### config.mk
export PLATFORM = asap7
export DESIGN_NAME = lab06_stats
export DESIGN_NICKNAME = d
export VERILOG_FILES = /design/src/rtl/lab06_stats.sv
export SDC_FILE = /design/constraint.sdc
export NUM_CORES = 1
export LEC_CHECK = 0
export BUFFER_PORTS_ARGS = -buffer_cell BUFx3_ASAP7_75t_R
export CAP_MARGIN = 5
export CORE_MARGIN = 2.5
export CORE_UTILIZATION = 36
export CORNER = BC
export CTS_BUF_LIST = BUFx2_ASAP7_75t_R
export DETAILED_ROUTE_END_ITERATION = 10
export SLEW_MARGIN = 15
export SYNTH_ARGS = -nofsm -noshare
export SYNTH_HDL_FRONTEND = slang
export SYNTH_SLANG_ARGS = --single-unit
### constraint.sdc
# times in ps, capacitances in fF
create_clock -name clk -period 605 [get_ports clk]
set_input_delay 121 -clock clk [delete_from_list [all_inputs] [get_ports clk]]
set_output_delay 121 -clock clk [all_outputs]
set_load 1 [all_outputs]
### src/rtl/lab06_stats.sv
// Frame statistics collector for the Lab06 result stream.
// Accumulates one contiguous in_valid frame, then emits sum, max and min as three registered beats.
module lab06_stats #(
    parameter int unsigned DATA_W  = 6,
    parameter int unsigned MAX_LEN = 8,
    parameter int unsigned SUM_W   = DATA_W + $clog2(MAX_LEN)
) (
    input  logic              clk,
    input  logic              rst,
    input  logic              in_valid,
    input  logic [DATA_W-1:0] in_result,
    output logic              out_valid,
    output logic [SUM_W-1:0]  out_data,
    output logic              out_err
);

    localparam int unsigned CNT_W = $clog2(MAX_LEN) + 1;
    localparam int unsigned EXT_W = SUM_W - DATA_W;

    typedef enum logic [2:0] {IDLE, ACC, OUT0, OUT1, OUT2} state_t;

    state_t                    state, state_nx;
    logic signed [SUM_W-1:0]   sum_q, sum_d;
    logic signed [DATA_W-1:0]  max_q, max_d, min_q, min_d;
    logic [CNT_W-1:0]          count_q, count_d;
    logic                      err_q, err_d;
    logic                      load;
    logic                      out_valid_d, out_err_d;
    logic [SUM_W-1:0]          out_data_d;

    logic signed [DATA_W-1:0]  sample;
    logic signed [SUM_W-1:0]   sample_ext;
    logic [SUM_W-1:0]          max_ext, min_ext;

    assign sample     = $signed(in_result);
    assign sample_ext = $signed({{EXT_W{in_result[DATA_W-1]}}, in_result});
    assign max_ext    = {{EXT_W{max_q[DATA_W-1]}}, max_q};
    assign min_ext    = {{EXT_W{min_q[DATA_W-1]}}, min_q};

    // Next-state, datapath update and registered-output preload
    always_comb begin
        state_nx    = state;
        sum_d       = sum_q;
        max_d       = max_q;
        min_d       = min_q;
        count_d     = count_q;
        err_d       = err_q;
        load        = 1'b0;
        out_valid_d = 1'b0;
        out_data_d  = '0;
        out_err_d   = 1'b0;

        case (state)
            IDLE: if (in_valid) load = 1'b1;
            ACC: begin
                if (in_valid) begin
                    if (count_q < CNT_W'(MAX_LEN)) begin
                        sum_d   = sum_q + sample_ext;
                        if (sample > max_q) max_d = sample;
                        if (sample < min_q) min_d = sample;
                        count_d = count_q + CNT_W'(1);
                    end else begin
                        err_d = 1'b1;
                    end
                end else begin
                    state_nx = OUT0;
                end
            end
            OUT0: state_nx = OUT1;
            OUT1: state_nx = OUT2;
            // Last beat cycle: a sample arriving here starts the next frame
            OUT2: begin
                state_nx = IDLE;
                if (in_valid) load = 1'b1;
            end
            default: state_nx = IDLE;
        endcase

        if (load) begin
            state_nx = ACC;
            sum_d    = sample_ext;
            max_d    = sample;
            min_d    = sample;
            count_d  = CNT_W'(1);
            err_d    = 1'b0;
        end

        // Outputs are registered from the state being entered
        case (state_nx)
            OUT0: begin
                out_valid_d = 1'b1;
                out_data_d  = sum_d;
                out_err_d   = err_d;
            end
            OUT1: begin
                out_valid_d = 1'b1;
                out_data_d  = max_ext;
                out_err_d   = err_q;
            end
            OUT2: begin
                out_valid_d = 1'b1;
                out_data_d  = min_ext;
                out_err_d   = err_q;
            end
            default: ;
        endcase
    end

    always_ff @(posedge clk or posedge rst) begin
        if (rst) begin
            state     <= IDLE;
            sum_q     <= '0;
            max_q     <= '0;
            min_q     <= '0;
            count_q   <= '0;
            err_q     <= 1'b0;
            out_valid <= 1'b0;
            out_data  <= '0;
            out_err   <= 1'b0;
        end else begin
            state     <= state_nx;
            sum_q     <= sum_d;
            max_q     <= max_d;
            min_q     <= min_d;
            count_q   <= count_d;
            err_q     <= err_d;
            out_valid <= out_valid_d;
            out_data  <= out_data_d;
            out_err   <= out_err_d;
        end
    end

endmodule

==> summary.md, run 1 <==
| Metric | Value |
|---|---|
| Status | `finished, final reports clean` |
| Distinct cell type count of the synthesized netlist | `35` |
| Pin count of the biggest net entering global routing | `41` |
| Antenna Diode Count | `0` |
| Maximum buffer depth of the clock tree | `2` |
| Max transition margin | `0.725` |
| Number of failing hold endpoints at the final stage | `0` |
| Storage element area | `between 15 and 20 um2` |
| Number of remaining DRC errors | `0` |
| Clock-pin slew of the registers on the worst-case setup and hold paths | `29 ps` |
| Fraction of the cycle the final worst path needs | `0.534` |
| Worst clock skew | `4.09 ps` |
| Filler Cells Inserted | `~510` |
| Share of the yosys chip area belonging to registers | `0.422` |
| Type of element launching the critical path | `primary input` |
| Net count of the finished layout | `~320` |
| Sequential Power Share | `0.358` |
| Area Growth Syn to Fin | `14.8%` |
| Overflow left after global routing | `0` |
| M4 routed wirelength | `around 43 um` |
| Number of hold-repair buffers added at the cts stage | `0` |
| Wire length on M2 | `291 um` |
| Number of routed nets with antenna violations | `0` |
| Number of buffers added for setup after CTS | `0` |
| Cells after Synth | `about 260` |
| # Max-Cap Violations | `0` |
| Number of synthesized register bits | `40` |
| Final max-slew violation count | `0` |
| Worst slack, placed | `approximately 240 ps` |
| Post-Route Utilization | `0.428` |
| Biggest fanout along the worst timing path | `7` |
| First-pass iteration count of the detailed router | `4` |
| Fraction of final layout cells with drive strength greater than 1 | `0.302` |
| Area taken by multi-input logic gates | `approximately 18 um2` |
| Die Ht | `between 10 and 15 um` |
| Switching component of the power | `roughly 230 uW` |
| Total wirelength of the detailed-routed design | `between 700 and 800 um` |
| Dpl hpwl | `498 um` |
| Routed via count | `about 2500` |
| H-tree level count | `2` |
| Most frequent cells in the layout | `DFFASRHQNx1 (40), TIEHIx1 (40), INVx1 (35)` |
| Hold/Removal Path Class | `reg2reg` |
| IR Drop Worst-Case VDD | `around 2.5 mV` |
| TritonCTS clock tree | `built` |
| Crit path arrival time | `roughly 350 ps` |
| Peak clock frequency supported by timing | `between 3 and 4 GHz` |
| Final setup viols | `0` |
| Smallest setup slack after layout | `about 280 ps` |
| Number of buffers inserted during clock tree synthesis | `5` |
| Kind of end point of the critical path | `flip-flop` |
| Setup TNS | `0 ps` |
| Syn_area_per_cell | `around 0.14 um2` |
| I/O pin count | `20` |
| Die span in x | `roughly 15 um` |
| Clk pwr share | `0.086` |
| Clock network latency to the later pin of the worst-skew pair | `between 40 and 50 ps` |
| Final critical path time including I/O delays and setup | `about 320 ps` |
| Routed length on M3 | `around 350 um` |
| CTS-repair resized insts | `0` |
| Gpl congestion | `0.543` |
| Power density over the cells | `between 10000 and 15000 mW/mm2` |
| DR WL/cell | `between 1.5 and 2 um` |
| Cell at the root of the clock tree | `BUFx2` |
| Logic gate share of total power | `0.555` |
| Worst Path Required | `approximately 630 ps` |
| Buffers added on ports | `19` |
| Sinks on the clock net | `40` |
| Initial DRC Count | `55` |
| DR top layer | `M5` |
| Transition time at the pin with the least slew margin | `a little under 90 ps` |
| Fraction of power spent switching nets | `0.407` |
| Via count of the first global-routing pass | `~2100` |
| Cell area after technology mapping | `roughly 36 um2` |
| Die ar. | `about 220 um2` |
| GRT Overall Usage | `0.0376` |
| Initial Utilization | `0.372` |
| Global-route wire length before repair | `1110 um` |
| Leak Pwr | `slightly above 20 nW` |
| Yosys warns | `1` |
| Class of the most critical setup path | `in2reg` |
| Avg Vias per Cell | `6.49` |
| Setup repair after global routing missed its margin | `no` |
| Internal power of the cells | `between 300 and 400 uW` |
| Standard-cell row count | `36` |
| Core Region | `between 90 and 100 um2` |
[power groups by stage]
stage / sequential, mW / clock, mW / combinational (mW)
floorplan: 0.196 / 0 / 0.294
global placement: 0.208 / 0 / 0.314
detailed placement: 0.208 / 0 / 0.316
CTS: 0.205 / 0.0507 / 0.317
global route: 0.209 / 0.0536 / 0.332
finish: 0.205 / 0.0492 / 0.317
[routing by layer]
metal  up-vias  global-route usage
M2        1432              0.0858
M1         947                   -
M7           -                   0
M6           0                   0
M5           0             0.00988
M4          16              0.0132
M3          92              0.0735
[cell families after synthesis]
group,share of synthesized area
adder cells (fa/ha/maj),0.0332
other,0.00122
flip-flops,0.422
XOR/XNOR,0.0446
AO/OA/AOI/OAI,0.225
buffers and inverters,0.0738
AND/OR/NAND/NOR,0.201
[stage by stage]
stage	instances	hold WS, ps	area (um2)	power, mW
2_1_floorplan	295	39.9	37.7	0.490
3_3_place_gp	373	42.7	40.3	0.522
3_5_place_dp	373	42.8	40.3	0.525
4_1_cts	381	42.9	40.9	0.573
5_1_grt	383	44.7	41.3	0.594
6_report	383	43.1	41.3	0.571
[cells in the mapped netlist, drive strengths merged]
cell,n,area (um2)
NOR2,4,0.350
INV,35,1.53
NAND2,33,2.89
AO21,16,1.40
AOI22,1,0.146
OAI21,6,0.700
OAI22,1,0.146
AND5,1,0.292
OA22,4,0.583
NOR3,1,0.160
OA33,1,0.146
AOI21,1,0.117
FA,2,0.408
OA211,8,0.933
OR3,7,0.612
XOR2,3,0.481
XNOR2,7,1.12
AND4,3,0.306
MAJ,6,0.787
AO221,1,0.146
OR5,1,0.117
TIEHI,1,0.0437
AO222,2,0.350
OA21,16,1.63
DFFASRHQN,40,15.2
BUF,13,1.12
OA222,2,0.350
OR4,3,0.306
AO32,9,1.05
OR2,5,0.437
AND2,10,0.875
AO22,3,0.394
AND3,10,0.875
[path summary, 6_finish.rpt]
kind                       depth (start not counted)  slack [ps]     endpoint    startpoint
setup / recovery                                  11         282  out_data[5]  in_result[0]
hold / removal                                     1          43     max_q[5]      max_q[5]
setup reg to reg                                   6         309     min_q[3]      state[0]
hold reg to reg                                    1          43     max_q[5]      max_q[5]
max in group asynchronous                          3         460     sum_q[6]           rst
min in group asynchronous                          2          88      out_err           rst
[registers in the layout, indices dropped and copies added, names as in the netlist]
name and count:
count_q 4, out_valid 1, state 3, out_data 9, out_err 1, min_q 6, max_q 6, sum_q 9
err_q 1
[worst max-delay path, stage by stage]
cell     delay (ps)
BUFx3            14
AND2x2           17
FAx1             22
INVx1            19
FAx1             32
INVx1            19
MAJx2            24
MAJx2            24
AND4x1           15
OR4x1            30
OAI21x1          11
[layout make-up]
type	instances	area share
clock inverters	3	0.00529
well taps	72	0.0508
multi-input cells	167	0.438
clock buffers	5	0.00882
tie cells	40	0.0424
flip-flops and latches	40	0.367
repair buffers	21	0.0501
inverters	35	0.0371
Power figures use the tool's default switching activity.
==> inputs of run 2 (changes only) <==
Clock period 605 ps to 295 ps, I/O delays scaled along.
==> run 2 against run 1 <==
  * Clock power rose by 110%
  * Final cell count rose by 1.3%
  * Flip-flop and latch count did not move
  * Via count rose by 2.0%
  * Count of clock-buffer cells in the layout did not move
  * Power rose by 110%
  * Worst hold slack got worse by 8.2 ps
  * Non-clock buffer count rose by 5
  * Utilization rose by 0.21 points
  * Register-to-register slack got worse by 290 ps
  * Critical path depth did not move
  * Die area did not move
  * Critical path type is now reg2reg
  * Largest power group unchanged
  * Highest routed layer unchanged
==> summary.md, run 2 (synthesized netlist as in run 1, its figures left out) <==
| Metric | Value |
|---|---|
| Max transition margin | `0.714 (was 0.725)` |
| Initial Utilization | `0.372 (unchanged)` |
| Fraction of final layout cells with drive strength greater than 1 | `0.313 (was 0.302)` |
| I/O pin count | `20 (unchanged)` |
| Registers with the most flip-flops | `out_data: 9 flops, sum_q: 9 flops (unchanged)` |
| Buffers added on ports | `19 (unchanged)` |
| M4 routed wirelength | `59 um (was 43 um)` |
| Status | `finished, final reports clean (unchanged)` |
| Non-filler instance count after layout | `388 (was 383)` |
| Biggest fanout along the worst timing path | `4 (was 7)` |
| Worst Path Required | `322 ps (was 631 ps)` |
| Hold/Removal Path Class | `in2reg (was reg2reg)` |
| Power density over the cells | `28500 mW/mm2 (was 13800 mW/mm2)` |
| Maximum buffer depth of the clock tree | `2 (unchanged)` |
| Dpl hpwl | `501 um (was 498 um)` |
| Worst clock skew | `4.10 ps (was 4.09 ps)` |
| Die ar. | `225 um2 (unchanged)` |
| H-tree level count | `2 (unchanged)` |
| IR Drop Worst-Case VDD | `4.83 mV (was 2.47 mV)` |
| Class of the most critical setup path | `reg2reg (was in2reg)` |
| Number of failing hold endpoints at the final stage | `0 (unchanged)` |
| Pin count of the biggest net entering global routing | `41 (unchanged)` |
| GRT Overall Usage | `0.0378 (was 0.0376)` |
| Area Growth Syn to Fin | `15.4% (was 14.8%)` |
| Buffer and inverter count on the worst path | `3 (unchanged)` |
| Sinks on the clock net | `40 (unchanged)` |
| Most frequent cells in the layout | `DFFASRHQNx1 (40), TIEHIx1 (40), INVx1 (35) (unchanged)` |
| Global-route wire length before repair | `1140 um (was 1110 um)` |
| Startpoint of the worst hold path | `in_result[1] (was max_q[5])` |
| Final max-slew violation count | `0 (unchanged)` |
| Initial DRC Count | `71 (was 55)` |
| Type of element launching the critical path | `flip-flop (was primary input)` |
| Number of hold-repair buffers added at the cts stage | `0 (unchanged)` |
| Final setup viols | `0 (unchanged)` |
| Via count of the first global-routing pass | `2287 (was 2144)` |
| Number of remaining DRC errors | `0 (unchanged)` |
| Number of routed nets with antenna violations | `0 (unchanged)` |
| Wire length on M2 | `266 um (was 291 um)` |
| Master of the slowest instance on the critical path | `DFFASRHQNx1 (was FAx1)` |
| Setup TNS | `0 ps (unchanged)` |
| Transition time at the pin with the least slew margin | `91.6 ps (was 87.9 ps)` |
| Die span in x | `15.0 um (unchanged)` |
| # Max-Cap Violations | `0 (unchanged)` |
| Clock-pin slew of the registers on the worst-case setup and hold paths | `30 ps (was 29 ps)` |
| Cell count after placement | `380 (was 373)` |
| Final critical path time including I/O delays and setup | `about 280 ps` |
| Filler Cells Inserted | `516 (was 514)` |
| Fraction of the cycle the final worst path needs | `0.936` |
| Peak clock frequency supported by timing | `roughly 3.6 GHz` |
| Avg Vias per Cell | `6.54 (was 6.49)` |
| DR WL/cell | `1.80 um (was 1.85 um)` |
| Post-Route Utilization | `0.430 (was 0.428)` |
| CTS-repair resized insts | `0 (unchanged)` |
| Crit path arrival time | `303 ps (was 349 ps)` |
| Overflow left after global routing | `0 (unchanged)` |
| Kind of end point of the critical path | `flip-flop (unchanged)` |
| Total wirelength of the detailed-routed design | `700 um (was 707 um)` |
| Setup repair after global routing missed its margin | `no (unchanged)` |
| Clock network latency to the later pin of the worst-skew pair | `41 ps (about the same)` |
| Cell-by-cell trace of the critical path | `INVx1 -> AND2x2 -> FAx1 -> INVx1 -> FAx1 -> INVx1 -> MAJx2 -> MAJx2 -> AND4x1 -> OR4x1 -> OAI21x1 (was BUFx3 -> AND2x2 -> FAx1 -> INVx1 -> FAx1 -> INVx1 -> MAJx2 -> MAJx2 -> AND4x1 -> OR4x1 -> OAI21x1)` |
| Worst setup path startpoint | `sum_q[0] (was in_result[0])` |
| Antenna Diode Count | `0 (unchanged)` |
| TritonCTS clock tree | `built (unchanged)` |
| Standard-cell row count | `36 (unchanged)` |
| Cell at the root of the clock tree | `BUFx2 (unchanged)` |
| First-pass iteration count of the detailed router | `4 (unchanged)` |
| Delay of the slowest cell on the worst path | `46 ps (was 32 ps)` |
| Die Ht | `15.0 um (unchanged)` |
| Routed via count | `2536 (was 2487)` |
| Number of buffers added for setup after CTS | `0 (unchanged)` |
| Core Region | `96.6 um2 (unchanged)` |
| Number of buffers inserted during clock tree synthesis | `5 (unchanged)` |
| Gpl congestion | `0.552 (was 0.543)` |
| Net count of the finished layout | `326 (was 321)` |
| Critical path's most frequent cell | `INVx1` |
| Routed length on M3 | `350 um (was 352 um)` |
| Leak Pwr | `20.5 nW (was 20.3 nW)` |
| Post-route worst hold slack | `34.9 ps (was 43.1 ps)` |
| Worst reg2reg path startpoint | `sum_q[0] (was state[0])` |
| Largest delay contributor family on the critical path | `adder cells (unchanged)` |
==> run 2: cell types whose count changed in the layout (fill, tap and decap cells not counted) <==
cell	change
BUFx10	-2
BUFx3	+7
==> run 2: final cells by class <==
type                            instances  area, um2  area share
Multi-Input combinational cell        167       18.1       0.436
Sequential cell                        40       15.2       0.365
Timing Repair Buffer                   26       2.27      0.0548
Tap cell                               72       2.10      0.0506
Tie cell                               40       1.75      0.0421
Inverter                               35       1.53      0.0369
Clock buffer                            5      0.365     0.00878
Clock inverter                          3      0.219     0.00527
==> run 2: stage by stage <==
| step | worst slack, ps | total power [mW] | area (um2) |
|---|---|---|---|
| after CTS | 18.6 | 1.19 | 41.5 |
| after floorplan | 26.1 | 1.01 | 37.7 |
| after detailed placement | 6.46 | 1.09 | 40.9 |
| after global routing | 7.35 | 1.23 | 41.5 |
| final | 18.8 | 1.18 | 41.5 |
| after global placement | 9.20 | 1.08 | 40.9 |
==> run 2: final timing paths <==
kind                       cells past startpoint           to  slack, ps
min reg2reg                                    1     max_q[5]         42
min                                            2     min_q[1]         35
max                                           11  out_data[5]         19
max in group asynchronous                      3     sum_q[3]        228
max reg2reg                                   11  out_data[5]         19
min in group asynchronous                      3      out_err         41
==> run 2: routing by layer <==
layer / part of all wire / up-vias / global-route usage
M1: - / 957 / -
M2: 0.38 / 1429 / 0.0822
M3: 0.50 / 132 / 0.0752
M4: 0.084 / 18 / 0.0146
M5: 0.034 / 0 / 0.0115
M6: 0 / 0 / 0
M7: 0 / - / 0
==> run 2: where the power goes <==
group,leakage [nW],internal (mW),switching [mW],total (mW)
Sequential,4.59,0.320,0.0899,0.410
Combinational,15.5,0.358,0.314,0.672
Clock,0.364,0.0284,0.0724,0.101
Total,20.5,0.706,0.477,1.18
